==> src/rtl/amba_pkg.sv <==
// Shared AMBA types and constants for the AHB/APB bridges.
package amba_pkg;

    typedef enum logic [1:0] {
        HTRANS_IDLE   = 2'b00,
        HTRANS_BUSY   = 2'b01,
        HTRANS_NONSEQ = 2'b10,
        HTRANS_SEQ    = 2'b11
    } htrans_t;

    typedef enum logic [1:0] {
        HRESP_OKAY  = 2'b00,
        HRESP_ERROR = 2'b01,
        HRESP_RETRY = 2'b10,
        HRESP_SPLIT = 2'b11
    } hresp_t;

    localparam logic [2:0] HSIZE_WORD    = 3'b010;
    localparam logic [2:0] HBURST_SINGLE = 3'b000;

    // APB-to-AHB bridge controller states.
    typedef enum logic [1:0] {
        A2H_IDLE,
        A2H_ADDR,
        A2H_DATA,
        A2H_RESP
    } apb2ahb_state_t;

endpackage

==> src/rtl/apb_to_ahb_bridge_if.sv <==
// Bus bundle for the APB-to-AHB bridge: APB completer side plus AHB initiator side.
// slave  : the bridge itself (APB completer, drives the AHB request).
// master : the surroundings (APB requester and AHB target).
interface apb_to_ahb_bridge_if #(
    parameter int ADDR_WIDTH = 32,
    parameter int DATA_WIDTH = 32
);
    logic                  PSEL;
    logic                  PENABLE;
    logic [ADDR_WIDTH-1:0] PADDR;
    logic                  PWRITE;
    logic [DATA_WIDTH-1:0] PWDATA;
    logic                  PREADY;
    logic [DATA_WIDTH-1:0] PRDATA;
    logic                  PSLVERR;

    logic [ADDR_WIDTH-1:0] HADDR;
    logic [1:0]            HTRANS;
    logic                  HWRITE;
    logic [2:0]            HSIZE;
    logic [2:0]            HBURST;
    logic [DATA_WIDTH-1:0] HWDATA;
    logic [DATA_WIDTH-1:0] HRDATA;
    logic                  HREADY;
    logic [1:0]            HRESP;

    modport slave (
        input  PSEL, PENABLE, PADDR, PWRITE, PWDATA,
        output PREADY, PRDATA, PSLVERR,
        output HADDR, HTRANS, HWRITE, HSIZE, HBURST, HWDATA,
        input  HRDATA, HREADY, HRESP
    );

    modport master (
        output PSEL, PENABLE, PADDR, PWRITE, PWDATA,
        input  PREADY, PRDATA, PSLVERR,
        input  HADDR, HTRANS, HWRITE, HSIZE, HBURST, HWDATA,
        output HRDATA, HREADY, HRESP
    );
endinterface

==> src/rtl/apb_to_ahb_bridge.sv <==
// APB completer that turns each APB transfer into one AHB SINGLE word transfer,
// with bounded re-issue on RETRY/SPLIT. All outputs are registered.
module apb_to_ahb_bridge
    import amba_pkg::*;
#(
    parameter int unsigned ADDR_WIDTH = 32,
    parameter int unsigned DATA_WIDTH = 32,
    parameter int unsigned MAX_RETRY  = 4
) (
    input  logic                HCLK,
    input  logic                HRESETn,
    apb_to_ahb_bridge_if.slave  bus
);

    localparam int unsigned CNT_W = $clog2(MAX_RETRY + 1);
    localparam logic [CNT_W-1:0] MAX_CNT = CNT_W'(MAX_RETRY);

    apb2ahb_state_t        state_q,   state_d;
    logic [CNT_W-1:0]      retry_q,   retry_d;
    logic                  aborted_q, aborted_d;
    logic [DATA_WIDTH-1:0] wdata_q,   wdata_d;
    logic [ADDR_WIDTH-1:0] haddr_q,   haddr_d;
    logic                  hwrite_q,  hwrite_d;
    htrans_t               htrans_q,  htrans_d;
    logic [DATA_WIDTH-1:0] hwdata_q,  hwdata_d;
    logic                  pready_q,  pready_d;
    logic [DATA_WIDTH-1:0] prdata_q,  prdata_d;
    logic                  pslverr_q, pslverr_d;
    logic                  fin;
    logic                  fin_err;

    assign bus.HADDR   = haddr_q;
    assign bus.HTRANS  = htrans_q;
    assign bus.HWRITE  = hwrite_q;
    assign bus.HSIZE   = HSIZE_WORD;
    assign bus.HBURST  = HBURST_SINGLE;
    assign bus.HWDATA  = hwdata_q;
    assign bus.PREADY  = pready_q;
    assign bus.PRDATA  = prdata_q;
    assign bus.PSLVERR = pslverr_q;

    // Next-state and next-output logic of the transfer controller.
    always_comb begin
        state_d   = state_q;
        retry_d   = retry_q;
        aborted_d = aborted_q;
        wdata_d   = wdata_q;
        haddr_d   = haddr_q;
        hwrite_d  = hwrite_q;
        htrans_d  = htrans_q;
        hwdata_d  = hwdata_q;
        pready_d  = 1'b0;
        prdata_d  = prdata_q;
        pslverr_d = pslverr_q;
        fin       = 1'b0;
        fin_err   = 1'b0;

        case (state_q)
            A2H_IDLE: begin
                aborted_d = 1'b0;
                if (bus.PSEL && !bus.PENABLE) begin
                    haddr_d  = bus.PADDR;
                    hwrite_d = bus.PWRITE;
                    wdata_d  = bus.PWDATA;
                    retry_d  = '0;
                    htrans_d = HTRANS_NONSEQ;
                    state_d  = A2H_ADDR;
                end
            end
            A2H_ADDR: begin
                if (!bus.PSEL) aborted_d = 1'b1;
                if (bus.HREADY) begin
                    htrans_d = HTRANS_IDLE;
                    hwdata_d = wdata_q;
                    state_d  = A2H_DATA;
                end
            end
            A2H_DATA: begin
                if (!bus.PSEL) aborted_d = 1'b1;
                // HREADY low covers both plain wait states and the first
                // cycle of a two-cycle response: just hold here.
                if (bus.HREADY) begin
                    case (hresp_t'(bus.HRESP))
                        HRESP_OKAY: fin = 1'b1;
                        HRESP_ERROR: begin
                            fin     = 1'b1;
                            fin_err = 1'b1;
                        end
                        default: begin
                            if (retry_q < MAX_CNT) begin
                                retry_d  = retry_q + CNT_W'(1);
                                htrans_d = HTRANS_NONSEQ;
                                state_d  = A2H_ADDR;
                            end else begin
                                fin     = 1'b1;
                                fin_err = 1'b1;
                            end
                        end
                    endcase
                end
            end
            A2H_RESP: state_d = A2H_IDLE;
            default:  state_d = A2H_IDLE;
        endcase

        // A requester that dropped PSEL mid-transfer gets no completion.
        if (fin) begin
            if (aborted_d) begin
                state_d = A2H_IDLE;
            end else begin
                state_d   = A2H_RESP;
                pready_d  = 1'b1;
                pslverr_d = fin_err;
                if (fin_err)        prdata_d = '0;
                else if (!hwrite_q) prdata_d = bus.HRDATA;
            end
        end
    end

    // State and output registers, asynchronously reset.
    always_ff @(posedge HCLK or negedge HRESETn) begin
        if (!HRESETn) begin
            state_q   <= A2H_IDLE;
            retry_q   <= '0;
            aborted_q <= 1'b0;
            wdata_q   <= '0;
            haddr_q   <= '0;
            hwrite_q  <= 1'b0;
            htrans_q  <= HTRANS_IDLE;
            hwdata_q  <= '0;
            pready_q  <= 1'b0;
            prdata_q  <= '0;
            pslverr_q <= 1'b0;
        end else begin
            state_q   <= state_d;
            retry_q   <= retry_d;
            aborted_q <= aborted_d;
            wdata_q   <= wdata_d;
            haddr_q   <= haddr_d;
            hwrite_q  <= hwrite_d;
            htrans_q  <= htrans_d;
            hwdata_q  <= hwdata_d;
            pready_q  <= pready_d;
            prdata_q  <= prdata_d;
            pslverr_q <= pslverr_d;
        end
    end

endmodule

==> src/flat_wrapper.sv <==
// flat-port wrapper written by rule: the top's interface ports become plain ports
module apb_to_ahb_bridge_flat import amba_pkg::*;
#(
    parameter int unsigned ADDR_WIDTH = 32,
    parameter int unsigned DATA_WIDTH = 32,
    parameter int unsigned MAX_RETRY  = 4
)
  (HCLK, HRESETn, bus_PSEL, bus_PENABLE, bus_PADDR, bus_PWRITE, bus_PWDATA, bus_PREADY, bus_PRDATA, bus_PSLVERR, bus_HADDR, bus_HTRANS, bus_HWRITE, bus_HSIZE, bus_HBURST, bus_HWDATA, bus_HRDATA, bus_HREADY, bus_HRESP);
  apb_to_ahb_bridge_if #(.ADDR_WIDTH(ADDR_WIDTH), .DATA_WIDTH(DATA_WIDTH)) bus_i ();
  input  logic HCLK;
  input  logic HRESETn;
  input wire logic [$bits(bus_i.PSEL)-1:0] bus_PSEL;
  input wire logic [$bits(bus_i.PENABLE)-1:0] bus_PENABLE;
  input wire logic [$bits(bus_i.PADDR)-1:0] bus_PADDR;
  input wire logic [$bits(bus_i.PWRITE)-1:0] bus_PWRITE;
  input wire logic [$bits(bus_i.PWDATA)-1:0] bus_PWDATA;
  output wire logic [$bits(bus_i.PREADY)-1:0] bus_PREADY;
  output wire logic [$bits(bus_i.PRDATA)-1:0] bus_PRDATA;
  output wire logic [$bits(bus_i.PSLVERR)-1:0] bus_PSLVERR;
  output wire logic [$bits(bus_i.HADDR)-1:0] bus_HADDR;
  output wire logic [$bits(bus_i.HTRANS)-1:0] bus_HTRANS;
  output wire logic [$bits(bus_i.HWRITE)-1:0] bus_HWRITE;
  output wire logic [$bits(bus_i.HSIZE)-1:0] bus_HSIZE;
  output wire logic [$bits(bus_i.HBURST)-1:0] bus_HBURST;
  output wire logic [$bits(bus_i.HWDATA)-1:0] bus_HWDATA;
  input wire logic [$bits(bus_i.HRDATA)-1:0] bus_HRDATA;
  input wire logic [$bits(bus_i.HREADY)-1:0] bus_HREADY;
  input wire logic [$bits(bus_i.HRESP)-1:0] bus_HRESP;
  assign bus_i.PSEL = bus_PSEL;
  assign bus_i.PENABLE = bus_PENABLE;
  assign bus_i.PADDR = bus_PADDR;
  assign bus_i.PWRITE = bus_PWRITE;
  assign bus_i.PWDATA = bus_PWDATA;
  assign bus_PREADY = bus_i.PREADY;
  assign bus_PRDATA = bus_i.PRDATA;
  assign bus_PSLVERR = bus_i.PSLVERR;
  assign bus_HADDR = bus_i.HADDR;
  assign bus_HTRANS = bus_i.HTRANS;
  assign bus_HWRITE = bus_i.HWRITE;
  assign bus_HSIZE = bus_i.HSIZE;
  assign bus_HBURST = bus_i.HBURST;
  assign bus_HWDATA = bus_i.HWDATA;
  assign bus_i.HRDATA = bus_HRDATA;
  assign bus_i.HREADY = bus_HREADY;
  assign bus_i.HRESP = bus_HRESP;
  apb_to_ahb_bridge #(.ADDR_WIDTH(ADDR_WIDTH), .DATA_WIDTH(DATA_WIDTH), .MAX_RETRY(MAX_RETRY)) u_core (.HCLK(HCLK), .HRESETn(HRESETn), .bus(bus_i));
endmodule
==> config.mk <==
export PLATFORM = asap7
export DESIGN_NAME = apb_to_ahb_bridge_flat
export DESIGN_NICKNAME = d
export VERILOG_FILES = /design/src/rtl/amba_pkg.sv /design/src/rtl/apb_to_ahb_bridge_if.sv /design/src/rtl/apb_to_ahb_bridge.sv /design/src/flat_wrapper.sv
export SDC_FILE = /design/constraint.sdc
export NUM_CORES = 1
export LEC_CHECK = 0
export BUFFER_PORTS_ARGS = -buffer_cell BUFx2_ASAP7_75t_R
export CORE_MARGIN = 2
export CORE_UTILIZATION = 54
export CORNER = TC
export CTS_CLUSTER_DIAMETER = 10
export DETAILED_ROUTE_END_ITERATION = 10
export PLACE_DENSITY = 0.85
export SLEW_MARGIN = 0
export SYNTH_ARGS = -nofsm -noshare
export SYNTH_HDL_FRONTEND = slang
export SYNTH_SLANG_ARGS = --single-unit
==> constraint.sdc <==
# times in ps, capacitances in fF
create_clock -name HCLK -period 295 [get_ports HCLK]
set_input_delay 73.75 -clock HCLK [delete_from_list [all_inputs] [get_ports HCLK]]
set_output_delay 73.75 -clock HCLK [all_outputs]
set_load 0.5 [all_outputs]
# After elaboration in Yosys (flattened, before gate mapping)

Index checks and enable logic that the tools add are counted.

Register bits after elaboration: 139
Output and inout bits: 107

$add $sub $neg: 1
Order comparisons: 1
Equal/unequal tests: 15
Mux-type cells: 32
Bitwise logic cells: 1
Reduce and logical (&&, ||, !) cells: 15

Operators with widths:

| cell                                                                    | number |
|---|---|
| 32-bit two-way mux                                                      | 2 |
| 2-bit two-way mux                                                       | 12 |
| 3-bit two-way mux                                                       | 4 |
| 5-bit AND reduction                                                     | 2 |
| 1-bit two-way mux                                                       | 9 |
| 3-bit by 2-bit inequality test with 1-bit output, second input constant | 3 |
| 2-bit inequality test, second input constant                            | 4 |
| 2-bit one-hot mux with 4 select lines                                   | 1 |
| 3-bit by 1-bit inequality test with 1-bit output, second input constant | 2 |
| 2-bit one-hot mux with 3 select lines                                   | 1 |
| 3-bit one-hot mux with 2 select lines                                   | 1 |
| 2-bit AND reduction                                                     | 3 |
| 6-bit AND reduction                                                     | 1 |
| 2-bit by 1-bit == test with 1-bit output, second input constant         | 2 |
| 2-bit == test, second input constant                                    | 2 |
| 2-bit zero test                                                         | 2 |
| 2-bit by 1-bit inequality test with 1-bit output, second input constant | 2 |
| 1-bit one-hot mux with 2 select lines                                   | 2 |
| 2-bit OR reduction                                                      | 2 |
| 3-bit by 1-bit adder with 3-bit output, second input constant           | 1 |
| 3-bit less-than comparator, second input constant                       | 1 |
| 3-bit AND reduction                                                     | 1 |
| 3-bit nonzero test                                                      | 1 |
| 2-bit nonzero test                                                      | 1 |
| 3 further kinds                                                         | 3 |

# Depth between registers and ports, before layout

Gate-level depths: netlist of the first run.

Depth after elaboration: 7
Depth in mapped cells: 7
Gate-level depth less buffers: 4

# Worst setup path before layout of the first run

OpenSTA, ideal clock, no wires.

Path type: register to register
Start point: register u_core.retry_q[2]
End point: register u_core.prdata_q[10], in the netlist u_core.bus.PRDATA[10]
Arrival: 252.1 ps
Data required time: 276.0 ps
Slack: 23.9 ps
Stages on the path, launching flop included: 7
Buffers on the path: 2
Clock period less this slack: 271.1 ps
Cell sequence: DFFASRHQNx1 -> AND2x4 -> OR4x1 -> BUFx6f -> NOR3x2 -> BUFx12f -> AO31x2

Longest elaborated chain between the ends: 7
Elaborated cells between the ends (all ways): 11

RTL lines:

| what                                   | line                     | source |
|---|---|---|
| from (decl)                            | apb_to_ahb_bridge.sv:19  | `logic [CNT_W-1:0] retry_q, retry_d;` |
| from (signal assigned)                 | apb_to_ahb_bridge.sv:136 | `retry_q <= retry_d;` |
| 3-bit less-than comparator *           | apb_to_ahb_bridge.sv:90  | `if (retry_q < MAX_CNT) begin` |
| 1-bit two-way mux *                    | apb_to_ahb_bridge.sv:90  |  |
| 1-bit one-hot mux with 2 select lines  | apb_to_ahb_bridge.sv:83  | `case (hresp_t'(bus.HRESP))` |
| 1-bit two-way mux                      | apb_to_ahb_bridge.sv:82  | `if (bus.HREADY) begin` |
| 1-bit two-way mux                      | apb_to_ahb_bridge.sv:58  | `case (state_q)` |
| 2-bit inequality test (no source line) | -                        |  |
| 3-bit AND reduction (no source line)   | -                        |  |
| to (signal assigned)                   | apb_to_ahb_bridge.sv:144 | `prdata_q <= prdata_d;` |
| to (decl)                              | apb_to_ahb_bridge.sv:27  | `logic [DATA_WIDTH-1:0] prdata_q, prdata_d;` |

Every way passes the cells marked *; elsewhere a longest branch is shown, timed or not.
A chain may end at the register's enable or synchronous reset.

# Worst setup path after layout of the first run

Start point: register u_core.state_q[0]
End point: register u_core.wdata_q[18]

Longest elaborated chain between the ends: 2

RTL lines:

| what                                 | line                     | source |
|---|---|---|
| from (decl)                          | apb_to_ahb_bridge.sv:18  | `apb2ahb_state_t state_q, state_d;` |
| from (signal assigned)               | apb_to_ahb_bridge.sv:135 | `state_q <= state_d;` |
| 2-bit zero test                      | apb_to_ahb_bridge.sv:58  |  |
| 2-bit AND reduction (no source line) | -                        |  |
| to (signal assigned)                 | apb_to_ahb_bridge.sv:138 | `wdata_q <= wdata_d;` |
| to (decl)                            | apb_to_ahb_bridge.sv:21  | `logic [DATA_WIDTH-1:0] wdata_q, wdata_d;` |

Every way passes these cells.

==> results.ini, run 1 <==
[yosys]
synth_top_area_cell = DFFASRHQNx1
ys_ff_latch = 138
async_flop_share = 1.00
synth-main-ff-cell = DFFASRHQNx1
ys_warn_count = 1
syn_area_per_cell_um2 = 0.164
synth_area_leaders = DFFASRHQNx1 (53%), AO31x2 (7.4%), OA31x2 (6.9%)
netlist_instances = 596
ys_types = 30
netlist_area_um2 = 97.9
yosysSeqAreaShare = 0.535
synth_top_area_frac = 0.535

[setup_path]
crit_path_start_kind = flip-flop
worstPathArrival_ps = 368
crit_required_ps = 370
setup.worst_path.end_class = flip-flop
worstSetupPathType = flip-flop to flip-flop
reg2reg_slack_ps = 2
worstPathMaxFanout = 81

[power_and_ir_drop]
sw_frac_of_total = 0.326
power.total_mw = 2.59
p_int_mw = 1.74
p_per_area_nw_per_um2 = 20600
p_sw_mw = 0.844
seqPwrFrac = 0.399
p_comb_frac = 0.398
ir_drop_v = 0.00601
leakagePower_nw = 81.7
clockPowerShare = 0.203

[final_layout]
mostFrequentLayoutCells = BUFx2 (204), TIEHIx1 (139), DFFASRHQNx1 (138), INVx1 (108), AO21x1 (68)
post-route-util = 0.709
finalInstanceArea_um2 = 126
fill_cells = 870
final_common_cell = BUFx2
antennaDiodeCount = 0
fin_cells = 1047
drive_gt1_frac = 0.383
area_growth_pct = 28.4
layout.nets = 1040

[timing]
setup-violations-final = 0
layout_min_cycle_time_ps = 293
slew_headroom = 0.557
finalMaxSlewViolations = 0
clock.fmax_ghz = 3.41
finalHoldViolCount = 0
tightest_slew_ps = 142
rsz0062_at_grt = no
period_share = 0.995
setup-tns-final_ps = 0
finClkSkew_ps = 6.25

[cts]
postCtsHoldBufs = 0
ctsLongestPathBuffers = 2
clkLatencyLatePin_ps = 84
post-cts-setup-buffer-count = 0
cts.sinks = 138
clkTransAtPathRegs_ps = 16
cts-root-buf = BUFx4
cts_resized = 0
cts_buffers = 17
cts_tree = done
h-tree-depth = 4

[global_routing]
grt_pass1_vias = 6087
grt_max_degree = 82
grt_usage = 0.0850
gr-total-overflow = 0
grt_pass1_wl_mm = 3.25

[route]
drt-initial-drc-count = 170
m3_length_um = 942
drtAntennaViolNets = 0
drc_errors = 0
routed_wl_mm = 2.14
post_drt_wl_per_cell_um = 2.05
dr_total_vias = 6534
dr.pass1.iters = 3
vias_per_cell = 6.24
m2_length_um = 684
wl_m4_um = 319

[placed_design]
place.gp.congestion = 0.571
place_area_um2 = 120
dp_hpwl_mm = 1.68
placed_cells = 1015
io_buffers = 203

[die]
rows = 49
pin_count = 211
core_um2 = 177
start_util = 0.552
die-area_um2 = 305
dieHeight_um = 17.5
die_w_um = 17.5

[run_status]
status = finished, final reports clean

[hold_path]
min_path_type = input pin to asynchronous set/reset pin

[job]
max_cap_viol_count = 0

-- per-layer routing --
layer	track usage	share of wire	vias up
M2	0.167	0.32	3489
M5	0.0498	0.092	0
M7	0	0	-
M1	-	-	2439
M4	0.0568	0.15	155
M3	0.151	0.44	451
M6	0	0	0
-- through the flow --
stage               setup slack (ps)  hold WS (ps)
detailed placement              1.36          57.9
global placement                7.36          57.2
floorplan                       23.9          52.6
finish                          1.54          3.75
CTS                             14.3          6.00
global route                    2.51          2.17
-- path summary, 6_finish.rpt --
check / from / to / depth (start not counted)
min in group HCLK: bus_HRDATA[15] / u_core.bus.PRDATA[15]$_DFFE_PN0P_ / 2
min: HRESETn / u_core.bus.HWDATA[18]$_DFFE_PN0P_ / 1
min reg2reg: u_core.bus.PRDATA[31]$_DFFE_PN0P_ / u_core.bus.PRDATA[31]$_DFFE_PN0P_ / 1
max in group asynchronous: HRESETn / u_core.bus.PRDATA[31]$_DFFE_PN0P_ / 2
max: u_core.state_q[0]$_DFFE_PN0P_ / u_core.wdata_q[18]$_DFFE_PN0P_ / 5
max reg2reg: u_core.state_q[0]$_DFFE_PN0P_ / u_core.wdata_q[18]$_DFFE_PN0P_ / 5
-- cells by family (layout without fill, tap and decap cells) --
| family | Yosys count | count (layout) | share of synthesized area |
|---|---|---|---|
| simple gates | 123 | 123 | 0.115 |
| flops | 138 | 138 | 0.535 |
| buf+inv | 158 | 368 | 0.0962 |
| other cells | 2 | 145 | 0.000894 |
| compound gates | 175 | 175 | 0.253 |
-- critical path, cell delays in order, from the launching register on --
cell         delay [ps]
DFFASRHQNx1          68
BUFx3                35
AND4x1               47
BUFx24               36
NOR2x1               27
AO21x1               27
-- power groups by stage --
stage / registers, mW / clock network [mW] / logic [mW]
CTS: 1.03 / 0.530 / 1.04
detailed placement: 1.04 / 0 / 1.04
global route: 1.05 / 0.547 / 1.09
floorplan: 1.03 / 0 / 0.726
finish: 1.03 / 0.525 / 1.03
global placement: 1.04 / 0 / 1.02
-- state kept, by name, indices dropped and copies added, names as in the netlist --
name / cells
u_core.wdata_q: 32
u_core.bus.HWRITE: 1
u_core.bus.HWDATA: 32
u_core.retry_q: 3
u_core.bus.HTRANS: 1
u_core.bus.PSLVERR: 1
u_core.bus.HADDR: 32
u_core.aborted_q: 1
u_core.bus.PRDATA: 32
u_core.state_q: 2
u_core.bus.PREADY: 1
-- synth_stat cells, types with 2 or more instances --
cell,instances
OAI21x1,3
OR5x1,2
OA31x2,31
OR4x1,2
OA21x2,36
BUFx6f,3
BUFx4f,2
AND3x1,7
AND2x2,2
NAND3x1,2
INVx1,108
NAND2x1,36
BUFx3,12
OAI22x1,2
AOI21x1,2
OR3x1,2
DFFASRHQNx1,138
BUFx12f,3
NOR2x1,67
BUFx2,29
AO21x1,68
AO31x2,31
-- area by class of cell --
| type | count | area, um2 | share of cell area |
|---|---|---|---|
| clock buffers | 21 | 3.89 | 0.0310 |
| clock inverters | 11 | 1.27 | 0.0101 |
| inverters | 109 | 4.80 | 0.0382 |
| multi-input cells | 298 | 36.0 | 0.287 |
| flip-flops and latches | 138 | 52.3 | 0.416 |
| well taps | 98 | 2.86 | 0.0228 |
| tie cells | 145 | 6.34 | 0.0505 |
| repair buffers | 227 | 18.1 | 0.144 |
(Power assumes the default switching activity.)
==> inputs of run 2 (changes only) <==
Settings changed: CAP_MARGIN set to 20, MAX_ROUTING_LAYER set to M5.
==> run 2 against run 1 <==
Against the previous run:
- final cell count did not move
- largest cell class unchanged
- sequential share of layout area fell by 0.21 points
- the run now ends with negative setup slack unresolved
- via count rose by 0.84%
- sequential power barely moved
- largest power group unchanged
==> results.ini, run 2 (synthesis results as in run 1) <==
[run_status]
status = finished with violations  ; was finished, final reports clean
violations = negative setup slack

[setup_path]
crit_required_ps = 370  ; about the same
max_stage_delay_ps = 67  ; was 68 ps
path_cells = BUFx3 > AND4x1 > BUFx24 > NOR2x1 > AO21x1  ; unchanged
crit_path_start_kind = flip-flop  ; unchanged
worstPathArrival_ps = 373  ; was 368 ps
worstPathMaxFanout = 81  ; unchanged
timing.rr.start = u_core.state_q[0]$_DFFE_PN0P_  ; unchanged
slowest_stage = DFFASRHQNx1  ; unchanged
worstSetupPathType = flip-flop to flip-flop  ; unchanged
r2r_end = u_core.wdata_q[16]$_DFFE_PN0P_  ; was u_core.wdata_q[18]$_DFFE_PN0P_
reg2reg_depth = 5  ; unchanged
setup.worst_path.end_class = flip-flop  ; unchanged
reg2reg_slack_ps = -3  ; was 2 ps

[route]
drt-initial-drc-count = 136  ; was 170
dr.pass1.iters = 3  ; unchanged
dr_total_vias = 6589  ; was 6534
drtAntennaViolNets = 0  ; unchanged
post_drt_wl_per_cell_um = 2.09  ; was 2.05 um
routed_wl_mm = 2.19  ; was 2.14 mm
vias_per_cell = 6.29  ; was 6.24
drc_errors = 0  ; unchanged

[timing]
period_share = 1.01  ; was 0.995
setup_slack_ps = -2.86  ; was 1.54 ps
setup-tns-final_ps = -4.30  ; was 0 ps
fin_hold_ws_ps = 4.61  ; was 3.75 ps
rsz0062_at_grt = no  ; unchanged
tightest_slew_ps = 141  ; was 142 ps
slew_headroom = 0.558  ; was 0.557
finalMaxSlewViolations = 0  ; unchanged
finClkSkew_ps = 5.77  ; was 6.25 ps
clock.fmax_ghz = 3.36  ; was 3.41 GHz
layout_min_cycle_time_ps = 298  ; was 293 ps
setup-violations-final = 3  ; was 0
finalHoldViolCount = 0  ; unchanged

[power_and_ir_drop]
ir_drop_v = 0.00559  ; was 0.00601 V
power.total_mw = 2.59  ; about the same
leakagePower_nw = 81.6  ; was 81.7 nW
p_per_area_nw_per_um2 = 20500  ; was 20600 nW/um2

[cts]
postCtsHoldBufs = 0  ; unchanged
clkLatencyLatePin_ps = 84  ; about the same
h-tree-depth = 4  ; unchanged
ctsLongestPathBuffers = 2  ; unchanged
cts-root-buf = BUFx4  ; unchanged
cts_buffers = 17  ; unchanged
cts_resized = 0  ; unchanged
clkTransAtPathRegs_ps = 16  ; about the same
cts_tree = done  ; unchanged
post-cts-setup-buffer-count = 0  ; unchanged
cts.sinks = 138  ; unchanged

[final_layout]
drive_gt1_frac = 0.383  ; unchanged
layout.nets = 1040  ; unchanged
finalInstanceArea_um2 = 126  ; about the same
post-route-util = 0.712  ; was 0.709
area_growth_pct = 29.0  ; was 28.4%
fill_cells = 833  ; was 870
antennaDiodeCount = 0  ; unchanged
fin_cells = 1047  ; unchanged
final_common_cell = BUFx2  ; unchanged
mostFrequentLayoutCells = BUFx2 (203), TIEHIx1 (139), DFFASRHQNx1 (138), INVx1 (108), AO21x1 (68)  ; was BUFx2 (204), TIEHIx1 (139), DFFASRHQNx1 (138), INVx1 (108), AO21x1 (68)

[placed_design]
place_area_um2 = 120  ; unchanged
dp_slack_ps = 2.26  ; was 1.36 ps
dp_hpwl_mm = 1.71  ; was 1.68 mm
place.gp.congestion = 0.614  ; was 0.571
io_buffers = 203  ; unchanged
placed_cells = 1015  ; unchanged

[die]
rows = 49  ; unchanged
die-area_um2 = 305  ; unchanged
start_util = 0.552  ; unchanged
pin_count = 211  ; unchanged
core_um2 = 177  ; unchanged
die_w_um = 17.5  ; unchanged
dieHeight_um = 17.5  ; unchanged

[job]
max_cap_viol_count = 0  ; unchanged

[global_routing]
grt_max_degree = 82  ; unchanged
grt_pass1_wl_mm = 3.31  ; was 3.25 mm
gr-total-overflow = 0  ; unchanged
grt_pass1_vias = 6148  ; was 6087
grt_usage = 0.113  ; was 0.0850

[hold_path]
min_path_type = input pin to asynchronous set/reset pin  ; unchanged

==> run 2: changes by cell type in the layout (fill, tap and decap cells not counted), sizes merged <==
cell,change
BUF,-2
CKINVDC,+3
INV,-1
==> run 2: final cells by class <==
type	count	area, um2	area share
flip-flops and latches	138	52.3	0.414
multi-input cells	298	36.0	0.286
repair buffers	227	18.1	0.143
tie cells	145	6.34	0.0502
inverters	109	4.80	0.0380
clock buffers	19	3.62	0.0286
well taps	98	2.86	0.0226
clock inverters	13	2.17	0.0172
==> run 2: power by group <==
part	total (mW)	internal (mW)	leakage, nW	switching, mW
logic	1.03	0.567	51.2	0.464
registers	1.03	0.888	23.4	0.144
clock network	0.528	0.278	6.99	0.250
==> run 2: worst max path at each step <==
stage,from,to,slack (ps),depth (start not counted)
final,u_core.state_q[0]$_DFFE_PN0P_,u_core.wdata_q[16]$_DFFE_PN0P_,-3,5
after CTS,u_core.state_q[0]$_DFFE_PN0P_,u_core.bus.PRDATA[0]$_DFFE_PN0P_,19,5
after global placement,bus_HRESP[1],u_core.bus.PRDATA[0]$_DFFE_PN0P_,7,6
after global routing,u_core.state_q[0]$_DFFE_PN0P_,u_core.wdata_q[16]$_DFFE_PN0P_,3,5
after floorplan,u_core.retry_q[2]$_DFFE_PN0P_,u_core.bus.PRDATA[10]$_DFFE_PN0P_,24,6
after detailed placement,bus_HRESP[1],u_core.bus.PRDATA[0]$_DFFE_PN0P_,2,6
==> run 2: critical path, delay by kind of cell, from the launching register on <==
family | cells | cell delay (ps)
AND/OR/NAND/NOR | 2 | 76
buffers and inverters | 2 | 74
flip-flops | 1 | 67
AO/OA/AOI/OAI | 1 | 28
==> run 2: layer usage <==
layer / GRT usage / vias up / wire length (um)
M5: 0.0453 / 0 / 179
M7: - / - / 0
M4: 0.0553 / 140 / 327
M2: 0.168 / 3531 / 681
M3: 0.162 / 478 / 997
M1: - / 2440 / -
M6: - / 0 / 0
